This design was run with modified .lib files in place of the original ASAP7 PDK's. Gate delays, capacitances and power were changed (see the excerpt below), so these are not the results of the original ASAP7. The PDK's .lef, .gds and wire RC files are unchanged.

===== config.mk =====
export PLATFORM = asap7
export DESIGN_NAME = smg_scan_driver_flat
export DESIGN_NICKNAME = d
export VERILOG_FILES = /design/src/rtl/smg_scan_driver_if.sv /design/src/rtl/smg_scan_driver.sv /design/src/flat_wrapper.sv
export SDC_FILE = /design/constraint.sdc
export NUM_CORES = 1
export LEC_CHECK = 0
export BUFFER_PORTS_ARGS = -buffer_cell BUFx2_ASAP7_75t_R
export CORE_UTILIZATION = 40
export CORNER = TC
export CTS_BUF_LIST = BUFx4_ASAP7_75t_R BUFx8_ASAP7_75t_R
export DETAILED_ROUTE_END_ITERATION = 8
export PLACE_DENSITY_LB_ADDON = 0.12
export SYNTH_ARGS = -nofsm -noshare
export SYNTH_HDL_FRONTEND = slang
export SYNTH_SLANG_ARGS = --single-unit
export TC_NLDM_LIB_FILES = /design/modified/asap7sc7p5t_AO_RVT_TT_nldm_211120.lib /design/modified/asap7sc7p5t_INVBUF_RVT_TT_nldm_220122.lib /design/modified/asap7sc7p5t_OA_RVT_TT_nldm_211120.lib /design/modified/asap7sc7p5t_SIMPLE_RVT_TT_nldm_211120.lib /design/modified/asap7sc7p5t_SEQ_RVT_TT_nldm_220123.lib

===== constraint.sdc =====
# times in ps, capacitances in fF
create_clock -name clk -period 340 [get_ports clk]
set_input_delay 17 -clock clk [delete_from_list [all_inputs] [get_ports clk]]
set_output_delay 17 -clock clk [all_outputs]
set_load 1 [all_outputs]

===== src/rtl/smg_scan_driver_if.sv =====
// rtl/smg_scan_driver_if.sv - display data in / digit+segment pins out bundle for smg_scan_driver
interface smg_scan_driver_if #(
  parameter int DIGITS = 4
);
  logic                  enable;
  logic [4*DIGITS-1:0]   data_in;
  logic [DIGITS-1:0]     dp_in;
  logic [DIGITS-1:0]     blank_in;
  logic [DIGITS-1:0]     dig;
  logic [7:0]            smg;
  logic                  frame_done;

  modport master (
    output enable, data_in, dp_in, blank_in,
    input  dig, smg, frame_done
  );

  modport slave (
    input  enable, data_in, dp_in, blank_in,
    output dig, smg, frame_done
  );
endinterface


===== src/rtl/smg_scan_driver.sv =====
// rtl/smg_scan_driver.sv - multiplexed common-anode 7-seg scan driver with dead time and frame snapshot
// Optional leading-zero suppression: define SMG_LEADING_ZERO_BLANK_EN.
module smg_scan_driver #(
  parameter int DIGITS      = 4,
  parameter int SCAN_DIV    = 50000,
  parameter int DEAD_CYCLES = 2
) (
  input  logic               clk,
  input  logic               rst,
  smg_scan_driver_if.slave   bus_if
);
  localparam int CW = $clog2(SCAN_DIV);
  localparam int IW = (DIGITS > 1) ? $clog2(DIGITS) : 1;
  localparam logic [CW-1:0] CNT_LAST = CW'(SCAN_DIV - 1);
  localparam logic [IW-1:0] IDX_LAST = IW'(DIGITS - 1);
  localparam logic [CW-1:0] DEAD     = CW'(DEAD_CYCLES);
  localparam logic [DIGITS-1:0] ONE_HOT0 = {{(DIGITS-1){1'b0}}, 1'b1};

  logic [CW-1:0]       cnt_q, cnt_d;
  logic [IW-1:0]       idx_q, idx_d;
  logic [4*DIGITS-1:0] data_q, data_d;
  logic [DIGITS-1:0]   dp_q, dp_d;
  logic [DIGITS-1:0]   blank_q, blank_d;
  logic [DIGITS-1:0]   dig_q, dig_d;
  logic [7:0]          smg_q, smg_d;
  logic                fd_q, fd_d;
  logic                slot_end;
  logic                snap;
  logic [3:0]          nib;

  function automatic logic [6:0] seg_decode(input logic [3:0] n);
    case (n)
      4'h0: seg_decode = 7'h01;
      4'h1: seg_decode = 7'h4F;
      4'h2: seg_decode = 7'h12;
      4'h3: seg_decode = 7'h06;
      4'h4: seg_decode = 7'h4C;
      4'h5: seg_decode = 7'h24;
      4'h6: seg_decode = 7'h20;
      4'h7: seg_decode = 7'h0F;
      4'h8: seg_decode = 7'h00;
      4'h9: seg_decode = 7'h04;
      4'hA: seg_decode = 7'h08;
      4'hB: seg_decode = 7'h60;
      4'hC: seg_decode = 7'h31;
      4'hD: seg_decode = 7'h42;
      4'hE: seg_decode = 7'h30;
      default: seg_decode = 7'h38;
    endcase
  endfunction

  assign slot_end = (cnt_q == CNT_LAST);
  // Frame start: shadow registers reload only here, so a frame never tears
  assign snap     = bus_if.enable && (cnt_q == '0) && (idx_q == '0);
  assign nib      = data_q[{idx_q, 2'b00} +: 4];

`ifdef SMG_LEADING_ZERO_BLANK_EN
  logic [DIGITS-1:0] lz_q, lz_d;
  logic              lead;

  always_comb begin
    lz_d = lz_q;
    lead = 1'b1;
    if (snap) begin
      for (int i = DIGITS - 1; i >= 1; i--) begin
        lead    = lead && (bus_if.data_in[4*i +: 4] == 4'h0);
        lz_d[i] = lead;
      end
      lz_d[0] = 1'b0;
    end
  end

  always_ff @(posedge clk) begin
    if (rst) lz_q <= '0;
    else     lz_q <= lz_d;
  end
`endif

  always_comb begin
    cnt_d   = cnt_q;
    idx_d   = idx_q;
    data_d  = data_q;
    dp_d    = dp_q;
    blank_d = blank_q;
    if (!bus_if.enable) begin
      cnt_d = '0;
      idx_d = '0;
    end else if (slot_end) begin
      cnt_d = '0;
      idx_d = (idx_q == IDX_LAST) ? '0 : idx_q + 1'b1;
    end else begin
      cnt_d = cnt_q + 1'b1;
    end
    if (snap) begin
      data_d  = bus_if.data_in;
      dp_d    = bus_if.dp_in;
      blank_d = bus_if.blank_in;
    end
  end

  always_comb begin
    dig_d = '0;
    smg_d = 8'hFF;
    fd_d  = bus_if.enable && slot_end && (idx_q == IDX_LAST);
    // Dead time at the head of each slot keeps ghosting off between digits
    if (bus_if.enable && (cnt_q >= DEAD)) begin
      dig_d = ONE_HOT0 << idx_q;
      if (blank_q[idx_q])
        smg_d = 8'hFF;
`ifdef SMG_LEADING_ZERO_BLANK_EN
      else if (lz_q[idx_q])
        smg_d = {~dp_q[idx_q], 7'h7F};
`endif
      else
        smg_d = {~dp_q[idx_q], seg_decode(nib)};
    end
  end

  always_ff @(posedge clk) begin
    if (rst) begin
      cnt_q   <= '0;
      idx_q   <= '0;
      data_q  <= '0;
      dp_q    <= '0;
      blank_q <= '0;
      dig_q   <= '0;
      smg_q   <= 8'hFF;
      fd_q    <= 1'b0;
    end else begin
      cnt_q   <= cnt_d;
      idx_q   <= idx_d;
      data_q  <= data_d;
      dp_q    <= dp_d;
      blank_q <= blank_d;
      dig_q   <= dig_d;
      smg_q   <= smg_d;
      fd_q    <= fd_d;
    end
  end

  assign bus_if.dig        = dig_q;
  assign bus_if.smg        = smg_q;
  assign bus_if.frame_done = fd_q;
endmodule


===== src/flat_wrapper.sv =====
// flat-port wrapper written by rule: the top's interface ports become plain ports
module smg_scan_driver_flat 
#(
  parameter int DIGITS      = 4,
  parameter int SCAN_DIV    = 50000,
  parameter int DEAD_CYCLES = 2
)
  (clk, rst, bus_if_enable, bus_if_data_in, bus_if_dp_in, bus_if_blank_in, bus_if_dig, bus_if_smg, bus_if_frame_done);
  smg_scan_driver_if #(.DIGITS(DIGITS)) bus_if_i ();
  input  logic clk;
  input  logic rst;
  input wire logic [$bits(bus_if_i.enable)-1:0] bus_if_enable;
  input wire logic [$bits(bus_if_i.data_in)-1:0] bus_if_data_in;
  input wire logic [$bits(bus_if_i.dp_in)-1:0] bus_if_dp_in;
  input wire logic [$bits(bus_if_i.blank_in)-1:0] bus_if_blank_in;
  output wire logic [$bits(bus_if_i.dig)-1:0] bus_if_dig;
  output wire logic [$bits(bus_if_i.smg)-1:0] bus_if_smg;
  output wire logic [$bits(bus_if_i.frame_done)-1:0] bus_if_frame_done;
  assign bus_if_i.enable = bus_if_enable;
  assign bus_if_i.data_in = bus_if_data_in;
  assign bus_if_i.dp_in = bus_if_dp_in;
  assign bus_if_i.blank_in = bus_if_blank_in;
  assign bus_if_dig = bus_if_i.dig;
  assign bus_if_smg = bus_if_i.smg;
  assign bus_if_frame_done = bus_if_i.frame_done;
  smg_scan_driver #(.DIGITS(DIGITS), .SCAN_DIV(SCAN_DIV), .DEAD_CYCLES(DEAD_CYCLES)) u_core (.clk(clk), .rst(rst), .bus_if(bus_if_i));
endmodule

===== asap7_excerpts/config.mk =====
# Excerpt of asap7/config.mk
# The design's config.mk overrides what is set with ?=.
export DONT_USE_CELLS          = *x1p*_ASAP7* *xp*_ASAP7*
export DONT_USE_CELLS          += SDF* ICG*
export IO_PLACER_H             ?= M4
export IO_PLACER_V             ?= M5
export MIN_ROUTING_LAYER       ?= M2
export MIN_CLK_ROUTING_LAYER   ?= M4
export MAX_ROUTING_LAYER       ?= M7

===== asap7_excerpts/tech.lef =====
# Excerpt of asap7/lef/asap7_tech_1x_201209.lef
LAYER M2
  TYPE ROUTING ;
  DIRECTION HORIZONTAL ;
  WIDTH 0.018 ;
  PITCH 0.045 0.036 ;
END M2
LAYER M3
  TYPE ROUTING ;
  DIRECTION VERTICAL ;
  PITCH 0.036 ;
  WIDTH 0.018 ;
END M3
LAYER M4
  TYPE ROUTING ;
  DIRECTION HORIZONTAL ;
  PITCH 0.048 ;
  WIDTH 0.024 ;
END M4
LAYER M5
  TYPE ROUTING ;
  DIRECTION VERTICAL ;
  PITCH 0.048 ;
  WIDTH 0.024 ;
END M5
LAYER M6
  TYPE ROUTING ;
  DIRECTION HORIZONTAL ;
  PITCH 0.064 ;
  WIDTH 0.032 ;
END M6
LAYER M7
  TYPE ROUTING ;
  DIRECTION VERTICAL ;
  PITCH 0.064 ;
  WIDTH 0.032 ;
  TYPE ROUTING ;
  DIRECTION VERTICAL ;
END M7
# Excerpt of asap7/lef/asap7sc7p5t_28_R_1x_220121a.lef
SITE asap7sc7p5t
  CLASS CORE ;
  SIZE 0.054 BY 0.270 ;
END asap7sc7p5t

===== asap7_excerpts/setRC.tcl =====
# Excerpt of asap7/setRC.tcl
# Resistance in kohm and capacitance in fF, per um of wire. Final timing uses extracted values instead.
set_layer_rc -layer M2 -resistance 4.62311E-02 -capacitance 1.84542E-01
set_layer_rc -layer M3 -resistance 3.63251E-02 -capacitance 1.53955E-01
set_layer_rc -layer M4 -resistance 2.03083E-02 -capacitance 1.89434E-01
set_layer_rc -layer M5 -resistance 1.93005E-02 -capacitance 1.71593E-01
set_layer_rc -layer M6 -resistance 1.18619E-02 -capacitance 1.76146E-01
set_layer_rc -layer M7 -resistance 1.25311E-02 -capacitance 1.47030E-01
set_wire_rc -signal -resistance 3.23151E-02 -capacitance 1.73323E-01
set_wire_rc -clock -resistance 5.13971E-02 -capacitance 1.44549E-01

===== asap7_excerpts/modified/cells.lib =====
/* modified .lib (not the original values) */
/* An excerpt, not the whole library; the values are the modified ones that the flow read. It holds,
   for a selection of cell families, the type with the most instances after synthesis of run 1. It
   also covers part of the worst setup path after layout of run 1. Some of that path's arcs have
   their delay table, with only the index points near the path's slews and loads. Where several
   tables fit an arc's edges, the slowest sets its delay; tables that set no delay on this path are
   left out. The other tables are samples, cut to their first index points. Units and nominal
   conditions, the same in each file, are given once. Other cells, attributes and tables are
   omitted. */
/* /design/modified/asap7sc7p5t_AO_RVT_TT_nldm_211120.lib (modified) */
library (asap7sc7p5t_AO_RVT_TT_nldm_211120) {
  delay_model : table_lookup;
  capacitive_load_unit (1,ff);
  leakage_power_unit : "1pW";
  time_unit : "1ps";
  voltage_unit : "1V";
  nom_voltage : 0.7;
  lu_table_template (delay_template_7x7_x1) {
    variable_1 : input_net_transition;
    variable_2 : total_output_net_capacitance;
  }
  cell (AO21x1_ASAP7_75t_R) {
    area : 0.08748;
    leakage_power () {
      value : 297.266;
    }
    pin (Y) {
      direction : output;
      function : "(A1 * A2) + (B)";
      timing () {
        related_pin : "A1";
        timing_sense : positive_unate;
        timing_type : combinational;
        cell_rise (delay_template_7x7_x1) {
          index_1 ("5, 10, 20");
          index_2 ("0.72, 1.44");
          values ( \
            "8.91911, 10.6697", \
            "9.51175, 11.2615", \
            "10.6004, 12.352" \
          );
        }
      }
    }
    pin (A1) {
      direction : input;
      capacitance : 0.66723;
      rise_capacitance : 0.66723;
      fall_capacitance : 0.656975;
    }
    pin (A2) {
      direction : input;
      capacitance : 0.684024;
      rise_capacitance : 0.684024;
      fall_capacitance : 0.683532;
    }
    pin (B) {
      direction : input;
      capacitance : 0.684884;
      rise_capacitance : 0.677412;
      fall_capacitance : 0.684884;
    }
  }
}
/* /design/modified/asap7sc7p5t_INVBUF_RVT_TT_nldm_220122.lib (modified) */
library (asap7sc7p5t_INVBUF_RVT_TT_nldm_211120) {
  lu_table_template (delay_template_7x7_x1) {
    variable_1 : input_net_transition;
    variable_2 : total_output_net_capacitance;
  }
  cell (BUFx2_ASAP7_75t_R) {
    area : 0.0729;
    leakage_power () {
      value : 263.302;
    }
    pin (Y) {
      direction : output;
      function : "A";
    }
    pin (A) {
      direction : input;
      capacitance : 0.544965;
      rise_capacitance : 0.544965;
      fall_capacitance : 0.544915;
    }
  }
  cell (BUFx3_ASAP7_75t_R) {
    area : 0.08748;
    pin (Y) {
      direction : output;
      function : "A";
      timing () {
        related_pin : "A";
        timing_sense : positive_unate;
        timing_type : combinational;
        cell_fall (delay_template_7x7_x1) {
          index_1 ("5, 10");
          index_2 ("23.04, 46.08, 92.16");
          values ( \
            "23.5003, 37.5316, 65.506", \
            "24.4684, 38.5087, 66.4905" \
          );
        }
      }
    }
    pin (A) {
      direction : input;
      capacitance : 0.642182;
      rise_capacitance : 0.642182;
      fall_capacitance : 0.642157;
    }
  }
  cell (INVx1_ASAP7_75t_R) {
    area : 0.04374;
    leakage_power () {
      value : 69.0644;
    }
    pin (Y) {
      direction : output;
      function : "!A";
      timing () {
        related_pin : "A";
        timing_sense : negative_unate;
        timing_type : combinational;
        cell_fall (delay_template_7x7_x1) {
          index_1 ("80, 160");
          index_2 ("5.76, 11.52");
          values ( \
            "28.2855, 40.8217", \
            "38.237, 55.2775" \
          );
        }
      }
    }
    pin (A) {
      direction : input;
      capacitance : 0.60133;
      rise_capacitance : 0.60133;
      fall_capacitance : 0.601058;
    }
  }
}
/* /design/modified/asap7sc7p5t_OA_RVT_TT_nldm_211120.lib (modified) */
library (asap7sc7p5t_OA_RVT_TT_nldm_211120) {
  lu_table_template (delay_template_7x7_x1) {
    variable_1 : input_net_transition;
    variable_2 : total_output_net_capacitance;
  }
  power_lut_template (power_template_7x7_x1) {
    variable_1 : input_transition_time;
    variable_2 : total_output_net_capacitance;
  }
  cell (OA211x2_ASAP7_75t_R) {
    area : 0.11664;
    leakage_power () {
      value : 348.581;
    }
    pin (Y) {
      direction : output;
      function : "(A1 * B * C) + (A2 * B * C)";
      timing () {
        related_pin : "B";
        timing_sense : positive_unate;
        timing_type : combinational;
        when : "(A1 * !A2 * C)";
        cell_rise (delay_template_7x7_x1) {
          index_1 ("10, 20, 40");
          index_2 ("1.44, 2.88");
          values ( \
            "16.051, 18.4119", \
            "17.4143, 19.7741", \
            "20.1069, 22.4232" \
          );
        }
      }
      internal_power () {
        related_pin : "C";
        when : "(!A1 * A2 * B)";
        rise_power (power_template_7x7_x1) {
          index_1 ("5, 10, 20");
          index_2 ("1.44, 2.88");
          values ( \
            "0.158732, 0.163946", \
            "0.15707, 0.162401", \
            "0.155886, 0.160808" \
          );
        }
      }
    }
    pin (A1) {
      direction : input;
      capacitance : 0.610115;
      rise_capacitance : 0.603904;
      fall_capacitance : 0.610115;
    }
    pin (A2) {
      direction : input;
      capacitance : 0.646135;
      rise_capacitance : 0.645814;
      fall_capacitance : 0.646135;
    }
    pin (B) {
      direction : input;
      capacitance : 0.492265;
      rise_capacitance : 0.492265;
      fall_capacitance : 0.484436;
    }
    pin (C) {
      direction : input;
      capacitance : 0.505567;
      rise_capacitance : 0.505567;
      fall_capacitance : 0.49482;
    }
  }
}
/* /design/modified/asap7sc7p5t_SIMPLE_RVT_TT_nldm_211120.lib (modified) */
library (asap7sc7p5t_SIMPLE_RVT_TT_nldm_211120) {
  lu_table_template (delay_template_7x7_x1) {
    variable_1 : input_net_transition;
    variable_2 : total_output_net_capacitance;
  }
  power_lut_template (power_template_7x7_x1) {
    variable_1 : input_transition_time;
    variable_2 : total_output_net_capacitance;
  }
  cell (AND2x2_ASAP7_75t_R) {
    area : 0.08748;
    leakage_power () {
      value : 422.397;
    }
    pin (Y) {
      direction : output;
      function : "(A * B)";
      timing () {
        related_pin : "A";
        timing_sense : positive_unate;
        timing_type : combinational;
        cell_rise (delay_template_7x7_x1) {
          index_1 ("5, 10");
          index_2 ("1.44, 2.88");
          values ( \
            "10.5957, 12.5495", \
            "11.2561, 13.2041" \
          );
        }
      }
    }
    pin (A) {
      direction : input;
      capacitance : 0.65249;
      rise_capacitance : 0.65249;
      fall_capacitance : 0.634639;
    }
    pin (B) {
      direction : input;
      capacitance : 0.710535;
      rise_capacitance : 0.710134;
      fall_capacitance : 0.710535;
    }
  }
  cell (MAJx2_ASAP7_75t_R) {
    area : 0.13122;
    leakage_power () {
      value : 269.398;
    }
    pin (Y) {
      direction : output;
      function : "(A * B) + (A * C) + (B * C)";
      timing () {
        related_pin : "A";
        timing_sense : positive_unate;
        timing_type : combinational;
        cell_rise (delay_template_7x7_x1) {
          index_1 ("5, 10");
          index_2 ("1.44, 2.88, 5.76");
          values ( \
            "13.0839, 15.4056, 19.3477", \
            "13.9745, 16.2916, 20.2335" \
          );
        }
      }
    }
    pin (A) {
      direction : input;
      capacitance : 0.717142;
      rise_capacitance : 0.716705;
      fall_capacitance : 0.717142;
    }
    pin (B) {
      direction : input;
      capacitance : 1.35325;
      rise_capacitance : 1.34252;
      fall_capacitance : 1.35325;
    }
    pin (C) {
      direction : input;
      capacitance : 1.15081;
      rise_capacitance : 1.15081;
      fall_capacitance : 1.14981;
    }
  }
  cell (NAND2x1_ASAP7_75t_R) {
    area : 0.08748;
    leakage_power () {
      value : 261.846;
    }
    pin (Y) {
      direction : output;
      function : "(!A) + (!B)";
      timing () {
        related_pin : "B";
        timing_sense : negative_unate;
        timing_type : combinational;
        cell_rise (delay_template_7x7_x1) {
          index_1 ("40, 80");
          index_2 ("0.72, 1.44, 2.88");
          values ( \
            "14.5762, 18.4601, 24.5067", \
            "19.8052, 25.1711, 33.3625" \
          );
        }
      }
      internal_power () {
        related_pin : "B";
        rise_power (power_template_7x7_x1) {
          index_1 ("5, 10");
          index_2 ("0.72, 1.44, 2.88");
          values ( \
            "0.285026, 0.296364, 0.305547", \
            "0.273812, 0.282696, 0.292971" \
          );
        }
      }
    }
    pin (A) {
      direction : input;
      capacitance : 0.990183;
      rise_capacitance : 0.990183;
      fall_capacitance : 0.953971;
    }
    pin (B) {
      direction : input;
      capacitance : 0.990331;
      rise_capacitance : 0.988843;
      fall_capacitance : 0.990331;
    }
  }
  cell (NOR3x1_ASAP7_75t_R) {
    area : 0.16038;
    leakage_power () {
      value : 274.5;
    }
    pin (Y) {
      direction : output;
      function : "(!A * !B * !C)";
      timing () {
        related_pin : "A";
        timing_sense : negative_unate;
        timing_type : combinational;
        cell_rise (delay_template_7x7_x1) {
          index_1 ("5, 10, 20");
          index_2 ("0.72, 1.44, 2.88");
          values ( \
            "6.23108, 8.26275, 12.2092", \
            "7.14687, 9.23488, 13.152", \
            "8.77669, 11.1779, 15.1118" \
          );
        }
      }
    }
    pin (A) {
      direction : input;
      capacitance : 1.82902;
      rise_capacitance : 1.82902;
      fall_capacitance : 1.82474;
    }
    pin (B) {
      direction : input;
      capacitance : 1.77671;
      rise_capacitance : 1.70549;
      fall_capacitance : 1.77671;
    }
    pin (C) {
      direction : input;
      capacitance : 1.71693;
      rise_capacitance : 1.63818;
      fall_capacitance : 1.71693;
    }
  }
  cell (OR3x1_ASAP7_75t_R) {
    area : 0.08748;
    leakage_power () {
      value : 280.554;
    }
    pin (Y) {
      direction : output;
      function : "(A) + (B) + (C)";
    }
    pin (A) {
      direction : input;
      capacitance : 0.786707;
      rise_capacitance : 0.786707;
      fall_capacitance : 0.783918;
    }
    pin (B) {
      direction : input;
      capacitance : 0.735572;
      rise_capacitance : 0.720518;
      fall_capacitance : 0.735572;
    }
    pin (C) {
      direction : input;
      capacitance : 0.735953;
      rise_capacitance : 0.719494;
      fall_capacitance : 0.735953;
    }
  }
  cell (OR5x1_ASAP7_75t_R) {
    area : 0.11664;
    pin (Y) {
      direction : output;
      function : "(A) + (B) + (C) + (D) + (E)";
      timing () {
        related_pin : "A";
        timing_sense : positive_unate;
        timing_type : combinational;
        cell_fall (delay_template_7x7_x1) {
          index_1 ("40, 80");
          index_2 ("0.72, 1.44");
          values ( \
            "26.1374, 28.6739", \
            "31.3651, 34.0577" \
          );
        }
      }
    }
    pin (A) {
      direction : input;
      capacitance : 0.687159;
      rise_capacitance : 0.687159;
      fall_capacitance : 0.685345;
    }
    pin (B) {
      direction : input;
      capacitance : 0.624657;
      rise_capacitance : 0.609347;
      fall_capacitance : 0.624657;
    }
    pin (C) {
      direction : input;
      capacitance : 0.622448;
      rise_capacitance : 0.606699;
      fall_capacitance : 0.622448;
    }
    pin (D) {
      direction : input;
      capacitance : 0.623286;
      rise_capacitance : 0.607865;
      fall_capacitance : 0.623286;
    }
    pin (E) {
      direction : input;
      capacitance : 0.672906;
      rise_capacitance : 0.656367;
      fall_capacitance : 0.672906;
    }
  }
  cell (XOR2x2_ASAP7_75t_R) {
    area : 0.16038;
    leakage_power () {
      value : 442.696;
    }
    pin (Y) {
      direction : output;
      function : "(A * !B) + (!A * B)";
      timing () {
        related_pin : "A";
        timing_sense : positive_unate;
        timing_type : combinational;
        when : "!B";
        cell_rise (delay_template_7x7_x1) {
          index_1 ("5, 10");
          index_2 ("1.44, 2.88");
          values ( \
            "16.3501, 19.123", \
            "17.2063, 19.9773" \
          );
        }
      }
    }
    pin (A) {
      direction : input;
      capacitance : 1.07738;
      rise_capacitance : 0.981802;
      fall_capacitance : 1.07738;
    }
    pin (B) {
      direction : input;
      capacitance : 1.13728;
      rise_capacitance : 1.13728;
      fall_capacitance : 1.12827;
    }
  }
}
/* /design/modified/asap7sc7p5t_SEQ_RVT_TT_nldm_220123.lib (modified) */
library (asap7sc7p5t_SEQ_RVT_TT_nldm_220123) {
  lu_table_template (delay_template_7x7) {
    variable_1 : input_net_transition;
    variable_2 : total_output_net_capacitance;
  }
  power_lut_template (passive_power_template_7x1) {
    variable_1 : input_transition_time;
  }
  cell (DFFHQNx1_ASAP7_75t_R) {
    area : 0.2916;
    leakage_power () {
      value : 634.074;
    }
    pin (QN) {
      direction : output;
      function : "IQN";
      timing () {
        related_pin : "CLK";
        timing_sense : non_unate;
        timing_type : rising_edge;
        cell_rise (delay_template_7x7) {
          index_1 ("10, 20, 40");
          index_2 ("5.76, 11.52, 23.04, 46.08");
          values ( \
            "50.0715, 65.9068, 96.4907, 157.317", \
            "52.2556, 68.0908, 98.6776, 159.498", \
            "55.8766, 71.7208, 102.297, 163.12" \
          );
        }
      }
    }
    pin (CLK) {
      direction : input;
      capacitance : 0.569683;
      rise_capacitance : 0.56936;
      fall_capacitance : 0.569683;
      internal_power () {
        when : "(!D * !QN)";
        fall_power (passive_power_template_7x1) {
          index_1 ("5, 10");
          values ( \
            "0.510715, 0.50766" \
          );
        }
      }
    }
    pin (D) {
      direction : input;
      capacitance : 0.670586;
      rise_capacitance : 0.670586;
      fall_capacitance : 0.666847;
    }
    ff (IQN,IQNN) {
      clocked_on : "CLK";
      next_state : "!D";
    }
  }
}

# results with the modified .lib
; Use of the excerpt's cells after synthesis of run 1
[synth_cells_by_type]
columns = cell_type, count, area_um2
row1 = DFFHQNx1, 55, 16.038
row2 = NAND2x1, 42, 3.674
row3 = OA211x2, 27, 3.149
row4 = AND2x2, 27, 2.362
row5 = INVx1, 17, 0.744
row6 = AO21x1, 9, 0.787
row7 = OR3x1, 9, 0.787
row8 = BUFx2, 9, 0.656
row9 = BUFx3, 4, 0.350
row10 = XOR2x2, 3, 0.481
row11 = OR5x1, 2, 0.233
row12 = NOR3x1, 1, 0.160
row13 = MAJx2, 1, 0.131
row14 = types not in the excerpt (16), 65, 8.267
row15 = all cells, 271, 37.821

; Slew, load and delay along the final worst setup path of run 1
; With extracted wires. A load is pins plus wire; the timer also models wire resistance, so a delay can differ from the table's value at that load.
[layout_launch]
kind = register to register
launch_clock_arrival_ps = 32.2
[layout_path_arcs]
columns = cell_type, arc, edges, wire_delay_in_ps, input_transition_ps, fanout, output_load_fF, cell_delay_ps
row1 = DFFHQNx1, CLK -> QN, rise -> rise, 0.0, 18.8, 14, 14.85, 75.7
row2 = INVx1, A -> Y, rise -> fall, 2.2, 97.0, 8, 8.63, 36.6
row3 = OR5x1, A -> Y, fall -> fall, 0.5, 48.5, 1, 0.74, 27.3
row4 = BUFx3, A -> Y, fall -> fall, 0.1, 9.5, 48, 44.21, 30.8
row5 = NAND2x1, B -> Y, fall -> rise, 9.7, 72.2, 1, 0.72, 18.7
row6 = OA211x2, B -> Y, rise -> rise, 0.1, 19.8, 1, 0.77, 16.3
[layout_path_end]
t_arrival_ps = 250.2
t_required_ps = 365.2
setup_slack_ps = 115.0

# results with the modified .lib
==> metrics.log, run 1 <==
INFO  metric m3WireLength = 292 µm
INFO  metric power.density_cell_area = 7890 nW/µm²
INFO  metric netlist_area = 37.8 µm²
INFO  metric cellLeakagePower = 93.6 nW
INFO  metric postSynthCellCount = 271
INFO  metric dr.max_layer_used = M5
INFO  metric synth_sequential_area_ratio = 42.4%
INFO  metric initial_core_util = 41.4%
INFO  metric grt_max_degree = 49
INFO  metric setup_crit_path_kind = flop to flop
INFO  metric slew_headroom = 68.9%
INFO  metric detailed_place_hpwl = 450 µm
INFO  metric area_growth = 16.4%
INFO  metric rsz_0062_raised_after_global_routing = no
INFO  metric final.period_utilization = 66.2%
INFO  metric timing.critical_path.slowest_cell_delay = 76 ps
INFO  metric setup-violations-final = 0
INFO  metric timing.final.crit_period = 225 ps
INFO  metric dr.first_iter.drc_count = 63
INFO  metric timing.clock.skew = 3.35 ps
INFO  metric overflow = 0
INFO  metric synth_top_area_share = 42.4%
INFO  metric worst-slew-pin-transition = 99.4 ps
INFO  metric critical_path_peak_fanout = 48
INFO  metric drtAntennaViolNets = 0
INFO  metric yosysUniqueCellTypes = 29
INFO  metric std_cell_rows = 35
INFO  metric routed_wire_length_per_instance = 1.61 µm
INFO  metric post-layout-total-power = 347 µW
INFO  metric h_tree_levels = 2
INFO  metric setup.worst_path.start = u_core.idx_q[0]
INFO  metric ys_warn_count = 1
INFO  metric max_vdd_drop = 2.50 mV
INFO  metric cts_tree = built
INFO  metric max_clock_freq = 4440 MHz
INFO  metric drt_wl_total = 639 µm
INFO  metric timing.critical_path.required = 365 ps
INFO  metric setup.worst_path.end_class = flop
INFO  metric finalMaxSlewViolations = 0
INFO  metric cp_data_arrival_time = 250 ps
INFO  metric core-area = 91.3 µm²
INFO  metric antenna_cells_inserted = 0
INFO  metric syn_area_per_cell = 0.140 µm²
INFO  metric vias = 2519
INFO  metric drc_violations_left = 0
INFO  metric drive_gt1_share = 45.7%
INFO  metric async_s_r_ff_share_synth = 0%
INFO  metric critical_path.cell_chain = INVx1, OR5x1, BUFx3, NAND2x1, OA211x2
INFO  metric finalInstanceArea = 44.0 µm²
INFO  metric non_filler_instances = 398
INFO  metric synthesis.nets = 298
INFO  metric ys.flop_type = DFFHQNx1_ASAP7_75t_R
INFO  metric die_height = 11.7 µm
INFO  metric share_of_the_core_filled_with_cells = 48.2%
INFO  metric cts-buffers-inserted = 5
INFO  metric post-cts-setup-buffers = 0
INFO  metric root_buffer = BUFx4_ASAP7_75t_R
INFO  metric worst_skew_pair.late_latency = 34 ps
INFO  metric critPathSlowestCell = DFFHQNx1_ASAP7_75t_R
INFO  metric min_path_type = input pin to flop
INFO  metric first_global_vias = 2415
INFO  metric m4_wirelength = 42 µm
INFO  metric hold_violations = 0
INFO  metric worstReg2RegStart = u_core.idx_q[0]
INFO  metric gp_routability_congestion = 0.507
INFO  metric gr-usage-all-layers = 5.94%
INFO  metric clock_sink_count = 55
INFO  metric fin_nets = 354
INFO  metric cts.path.max_buffers = 2
INFO  metric num_io_pins = 40
INFO  metric placement.io_buffers = 39
INFO  metric synth.top_cells.by_area = DFFHQNx1_ASAP7_75t_R (42%), NAND2x1_ASAP7_75t_R (9.7%), OA211x2_ASAP7_75t_R (8.3%), AND2x2_ASAP7_75t_R (6.2%), AO211x2_ASAP7_75t_R (4.9%)
INFO  metric tns = 0 ps
INFO  metric synthMostInstantiatedCell = DFFHQNx1_ASAP7_75t_R
INFO  metric min_from = bus_if_enable
INFO  metric grt_first_pass_wirelength = 1.09 mm
INFO  metric synthDominantAreaCellType = DFFHQNx1_ASAP7_75t_R
INFO  metric postSynthRegisterBits = 55
INFO  metric yosys-top-cells-count = DFFHQNx1_ASAP7_75t_R (55), NAND2x1_ASAP7_75t_R (42), AND2x2_ASAP7_75t_R (27), OA211x2_ASAP7_75t_R (27)
INFO  metric path_clk_slew = 19 ps
INFO  metric critPathLaunchType = flop
INFO  metric max-cap-violations = 0
INFO  metric drt_first_pass_iters = 4
INFO  metric floorplan.die_area = 137 µm²
INFO  metric route.layer.m2.wl = 282 µm
INFO  metric count_of_filler_cells_inserted_in_the_layout = 499
INFO  metric placed_instance_area = 41.5 µm²
INFO  metric ctsResizeCount = 0
INFO  metric post-place-cells = 366
INFO  metric route.detailed.vias_per_inst = 6.33
INFO  metric status = finished, final reports clean
INFO  metric die-width = 11.7 µm
-- cells in the final DEF (no fill, tap or decap), drive strengths merged, types with 2 or more instances in the layout --
cell    synthesis  routed
OR5             2       2
OR3             9       9
OA21            2       2
XOR2            3       3
OR2             6       6
XNOR2           2       2
BUF            15      70
AO211           8       8
AND3           17      17
OA211          27      27
AO21            9       9
INV            18      20
AND2           28      28
OR4             5       5
NAND2          42      42
AOI211          5       5
DFFHQN         55      55
AND4            4       4
OAI21           3       3
AO221           6       6
-- per-layer routing --
metal  GRT usage, %  up-vias
M1                -     1060
M2             14.2     1335
M3             10.9       99
M4             2.06       25
M5             1.92        0
M6                0        0
M7                0        -
-- flip-flops by register name, summed over array words and instances, names as in the netlist --
register / cells
u_core.bus_if.frame_done: 1
u_core.cnt_q: 16
u_core.bus_if.dig: 4
u_core.blank_q: 4
u_core.dp_q: 4
u_core.idx_q: 2
u_core.data_q: 16
u_core.bus_if.smg: 8
-- power breakdown --
group / leakage (nW) / switching (mW) / total, mW / internal, mW
combinational: 58.3 / 0.0264 / 0.0610 / 0.0346
sequential: 33.6 / 0.00702 / 0.186 / 0.179
clock: 1.66 / 0.0688 / 0.101 / 0.0318
total: 93.6 / 0.102 / 0.347 / 0.245
-- kinds of logic (layout without fill, tap and decap cells) --
| family | count (synthesis) | count (layout) | synth area share (%) |
|---|---|---|---|
| simple gates | 116 | 116 | 27.8 |
| buf+inv | 33 | 90 | 5.55 |
| flops | 55 | 55 | 42.4 |
| fa+ha+maj | 1 | 1 | 0.347 |
| xor+xnor | 5 | 5 | 2.12 |
| compound gates | 61 | 61 | 21.8 |
-- worst max-delay path: cells and delay by family (launching register included) --
| family | cells | cell delay, ps |
|---|---|---|
| flip-flops | 1 | 76 |
| AO/OA/AOI/OAI | 1 | 16 |
| buffers and inverters | 2 | 67 |
| AND/OR/NAND/NOR | 2 | 46 |
-- metrics by stage --
stage / hold WS, ps / setup slack, ps
final: 4.60 / 115
after global routing: 4.10 / 103
after CTS: 0.0855 / 116
after detailed placement: 35.8 / 117
after global placement: 35.7 / 120
after floorplan: 26.8 / 169
-- cell type report --
cell class	instances	area, µm²	area share [%]
repair buffers	64	4.68	10.6
multi-input cells	183	19.7	44.7
clock buffers	6	0.612	1.39
well taps	70	2.04	4.64
clock inverters	2	0.175	0.397
flip-flops and latches	55	16.0	36.4
inverters	18	0.802	1.82
-- path summary, 6_finish.rpt --
kind,slack [ps],to,depth (start not counted)
min,5,u_core.cnt_q[2],3
min reg2reg,46,u_core.cnt_q[11],2
max reg2reg,115,u_core.data_q[7],5
max,115,u_core.data_q[7],5
-- timing repair --
action	4_1_cts	5_1_grt
setup endpoints to repair	0	0
endpoints found under the hold margin	23	1
hold buffers	23	1
(Power assumes the default switching activity.)
==> inputs of run 2 (changes only) <==
--- a/config.mk
+++ b/config.mk
@@ -5,6 +5,7 @@
 export SDC_FILE = /design/constraint.sdc
 export NUM_CORES = 1
 export LEC_CHECK = 0
+export ABC_AREA = 1
 export BUFFER_PORTS_ARGS = -buffer_cell BUFx2_ASAP7_75t_R
 export CORE_UTILIZATION = 40
 export CORNER = TC
==> constraint.sdc (replaced) <==
# times in ps, capacitances in fF
create_clock -name clk -period 210 [get_ports clk]
set_input_delay 10.5 -clock clk [delete_from_list [all_inputs] [get_ports clk]]
set_output_delay 10.5 -clock clk [all_outputs]
set_load 1 [all_outputs]
# results with the modified .lib
==> run 2 against run 1 <==
Against the previous run: via count increased by 9.8%; wire length grew 4.4%; combinational power rose by 89%; global-route usage grew 0.076 points; worst hold slack worse by 2.8 ps; largest power group unchanged.
==> metrics.log, run 2 <==
INFO  metric die_height = 12.1 µm (+3.4%)
INFO  metric total_switching_power = 186 µW (+82%)
INFO  metric cellLeakagePower = 109 nW (+17%)
INFO  metric floorplan.die_area = 147 µm² (+6.8%)
INFO  metric critical_path_peak_fanout = 25 (-48%)
INFO  metric min_from = rst
INFO  metric final.period_utilization = 81.6% (+15 points)
INFO  metric dr.first_iter.drc_count = 39 (-38%)
INFO  metric swShare = 31.7% (+2.3 points)
INFO  metric syn_area_per_cell = 0.123 µm² (-12%)
INFO  metric root_buffer = BUFx4_ASAP7_75t_R
INFO  metric power.share.clock = 30.1% (+1.1 points)
INFO  metric gr-usage-all-layers = 6.02% (+0.076 points)
INFO  metric pwr-share-seq = 50.3% (-3.2 points)
INFO  metric max-cap-violations = 0 (unchanged)
INFO  metric cts_hold_buffers = 50 (+120%)
INFO  metric non_filler_instances = 497 (+25%)
INFO  metric min_delay_path_depth = 5 (+2)
INFO  metric postSynthCellCount = 332 (+23%)
INFO  metric timing.clock.skew = 4.46 ps (+1.11 ps)
INFO  metric die-width = 12.1 µm (+3.4%)
INFO  metric core-area = 100 µm² (+9.8%)
INFO  metric synth_comb_area_leader = compound AO/OA/AOI/OAI gates
INFO  metric synthAdderAreaFrac = 0% (-0.35 points)
INFO  metric worstReg2RegStart = u_core.idx_q[0]
INFO  metric placement.io_buffers = 39 (unchanged)
INFO  metric layout_common_cells = BUFx2_ASAP7_75t_R (89), INVx1_ASAP7_75t_R (61), OA21x2_ASAP7_75t_R (55), DFFHQNx1_ASAP7_75t_R (55), AND3x1_ASAP7_75t_R (26)
INFO  metric route.layer.m2.wl = 313 µm (+11%)
INFO  metric cts-buffers-inserted = 5 (unchanged)
INFO  metric m4_wirelength = 35 µm (-17%)
INFO  metric timing.critical_path.required = 236 ps (-129 ps)
INFO  metric rsz_0062_raised_after_global_routing = no
INFO  metric post-cts-setup-buffers = 0 (unchanged)
INFO  metric ys_warn_count = 1 (unchanged)
INFO  metric dr.max_layer_used = M5
INFO  metric gp_routability_congestion = 0.496 (-2.2%)
INFO  metric std_cell_rows = 37 (+5.7%)
INFO  metric num_io_pins = 40 (unchanged)
INFO  metric cp_data_arrival_time = 197 ps (-53 ps)
INFO  metric synthDominantAreaCellType = DFFHQNx1_ASAP7_75t_R
INFO  metric timing.final.crit_period = 171 ps (-53.7 ps)
INFO  metric fin_nets = 449 (+27%)
INFO  metric path_clk_slew = 24 ps (+4 ps)
INFO  metric routed_wire_length_per_instance = 1.34 µm (-16%)
INFO  metric fin_hold_ws = 1.82 ps (-2.78 ps)
INFO  metric area_growth = 21.2%
INFO  metric hold_violations = 0 (unchanged)
INFO  metric post-layout-total-power = 586 µW (+69%)
INFO  metric overflow = 0 (unchanged)
INFO  metric postSynthRegisterBits = 55 (unchanged)
INFO  metric drt_wl_total = 667 µm (+4.4%)
INFO  metric setup.worst_path.end_class = flop
INFO  metric post_synth_and_or_nand_nor_area_fraction = 23.4% (-4.3 points)
INFO  metric synth.top_cells.by_area = DFFHQNx1_ASAP7_75t_R (39%), OA21x2_ASAP7_75t_R (14%), INVx1_ASAP7_75t_R (6.5%), AND3x1_ASAP7_75t_R (5.6%), AND2x2_ASAP7_75t_R (4.9%)
INFO  metric netlist_area = 40.9 µm² (+8.2%)
INFO  metric synth_sequential_area_ratio = 39.2% (-3.2 points)
INFO  metric worst_skew_pair.late_latency = 36 ps (+2 ps)
INFO  metric count_of_filler_cells_inserted_in_the_layout = 570 (+14%)
INFO  metric max_vdd_drop = 4.54 mV (+82%)
INFO  metric crit-reg2reg-capture = u_core.blank_q[1]
INFO  metric synth-xor-area-share = 0.392% (-1.7 points)
INFO  metric vias = 2765 (+9.8%)
INFO  metric leading_cell_type_in_the_layout_fill_and_taps_excluded = BUFx2_ASAP7_75t_R
INFO  metric h_tree_levels = 2 (unchanged)
INFO  metric synth-compound-area-share = 25.6% (+3.8 points)
INFO  metric hold_path_end = u_core.idx_q[1]
INFO  metric status = finished, final reports clean
INFO  metric first_global_vias = 2753 (+14%)
INFO  metric ys.flop_type = DFFHQNx1_ASAP7_75t_R
INFO  metric setup_crit_path_kind = flop to flop
INFO  metric cts_tree = built
INFO  metric tns = 0 ps (unchanged)
INFO  metric ctsResizeCount = 0 (unchanged)
INFO  metric yosys-top-cells-count = INVx1_ASAP7_75t_R (61), DFFHQNx1_ASAP7_75t_R (55), OA21x2_ASAP7_75t_R (55)
INFO  metric m3WireLength = 299 µm (+2.4%)
INFO  metric finalInstanceArea = 49.6 µm² (+13%)
INFO  metric min_path_type = input pin to flop
INFO  metric finalMaxSlewViolations = 0 (unchanged)
INFO  metric yosysUniqueCellTypes = 32 (+10%)
INFO  metric drtAntennaViolNets = 0 (unchanged)
INFO  metric power.density_cell_area = 11800 nW/µm² (+50%)
INFO  metric cts.path.max_buffers = 2 (unchanged)
INFO  metric internal-power = 400 µW (+63%)
INFO  metric critPathLaunchType = flop
INFO  metric setup-violations-final = 0 (unchanged)
INFO  metric max_clock_freq = 5840 MHz (+31%)
INFO  metric worst-slew-pin-transition = 55.2 ps (-44.2 ps)
INFO  metric initial_core_util = 40.8% (-0.60 points)
INFO  metric slew_headroom = 82.8% (+14 points)
INFO  metric route.detailed.vias_per_inst = 5.56 (-12%)
INFO  metric drive_gt1_share = 48.9% (+3.2 points)
INFO  metric p_comb_share = 19.6% (+2.0 points)
INFO  metric grt_max_degree = 26 (-47%)
INFO  metric antenna_cells_inserted = 0 (unchanged)
INFO  metric grt_first_pass_wirelength = 1.19 mm (+9.4%)
INFO  metric async_s_r_ff_share_synth = 0% (unchanged)
INFO  metric setup.worst_path.start = u_core.idx_q[0]
INFO  metric synthesis.nets = 359 (+20%)
INFO  metric drt_first_pass_iters = 2 (-2)
INFO  metric reg2reg_setup_slack = 39 ps (-76 ps)
INFO  metric drc_violations_left = 0 (unchanged)
INFO  metric synthMostInstantiatedCell = INVx1_ASAP7_75t_R
INFO  metric number_of_cells_traversed_by_the_worst_register_to_register_path = 7 (+2)
INFO  metric detailed_place_hpwl = 516 µm (+15%)
INFO  metric synth_top_area_share = 39.2% (-3.2 points)
INFO  metric post-place-cells = 439 (+20%)
INFO  metric placed_instance_area = 44.9 µm² (+8.3%)
INFO  metric clock_sink_count = 55 (unchanged)
## run 2: cell types whose count changed in the layout (fill, tap and decap cells not counted), sizes merged, moves of 6 or more
cell   delta
AND3     +12
AO21      +7
AO211     -8
AO221     -6
BUF      +28
INV      +52
NAND2    -29
NOR2     +17
OA21     +53
OA211    -27
OAI21    +11
OR3       -6
## run 2: worst max path at each step
stage                      endpoint  slack, ps  depth (start not counted)
2_1_floorplan  u_core.bus_if.smg[5]         64                          8
3_3_place_gp         u_core.dp_q[3]         42                          7
3_5_place_dp      u_core.blank_q[2]         42                          7
4_1_cts           u_core.blank_q[1]         40                          7
5_1_grt              u_core.dp_q[3]         34                          7
6_report          u_core.blank_q[1]         39                          7
## run 2: kinds of logic after synthesis
group	Yosys count
AND/OR/NAND/NOR	98
AO/OA/AOI/OAI	98
XOR/XNOR	1
flip-flops	55
buffers and inverters	80
## run 2: through the flow
step / worst slack, ps / util [%]
after CTS: 39.6 / 49.5
after detailed placement: 42.2 / 44.8
after global routing: 33.5 / 49.5
final: 38.6 / 49.5
after floorplan: 63.7 / -
after global placement: 42.3 / 44.8
## run 2: critical path: stages, from the launching register on
cell and delay (ps):
DFFHQNx1_ASAP7_75t_R 34, BUFx3_ASAP7_75t_R 25, NAND2x2_ASAP7_75t_R 17, INVx2_ASAP7_75t_R 9, AND3x1_ASAP7_75t_R 10, AND3x4_ASAP7_75t_R 21
INVx3_ASAP7_75t_R 19, OA21x2_ASAP7_75t_R 17
## run 2: power by group through the flow
stage	Clock, mW	Combinational, mW	Sequential (mW)
CTS	0.180	0.116	0.295
detailed placement	0	0.102	0.306
finish	0.176	0.115	0.295
global placement	0	0.101	0.306
global route	0.189	0.121	0.295
floorplan	0	0.0902	0.305
## run 2: cell type report
type / instances / area [µm²] / share of cell area (%)
timing repair buffer: 93 / 6.84 / 13.8
sequential: 55 / 16.0 / 32.3
clock buffer: 5 / 0.510 / 1.03
clock inverter: 3 / 0.554 / 1.12
inverter: 70 / 3.31 / 6.67
multi-input combinational: 197 / 20.2 / 40.7
tap: 74 / 2.16 / 4.35
## run 2: metal layers
layer	GRT usage (%)	vias to the layer above
M4	2.08	21
M5	1.65	0
M6	0	0
M1	-	1244
M2	14.5	1423
M7	0	-
M3	11.2	77
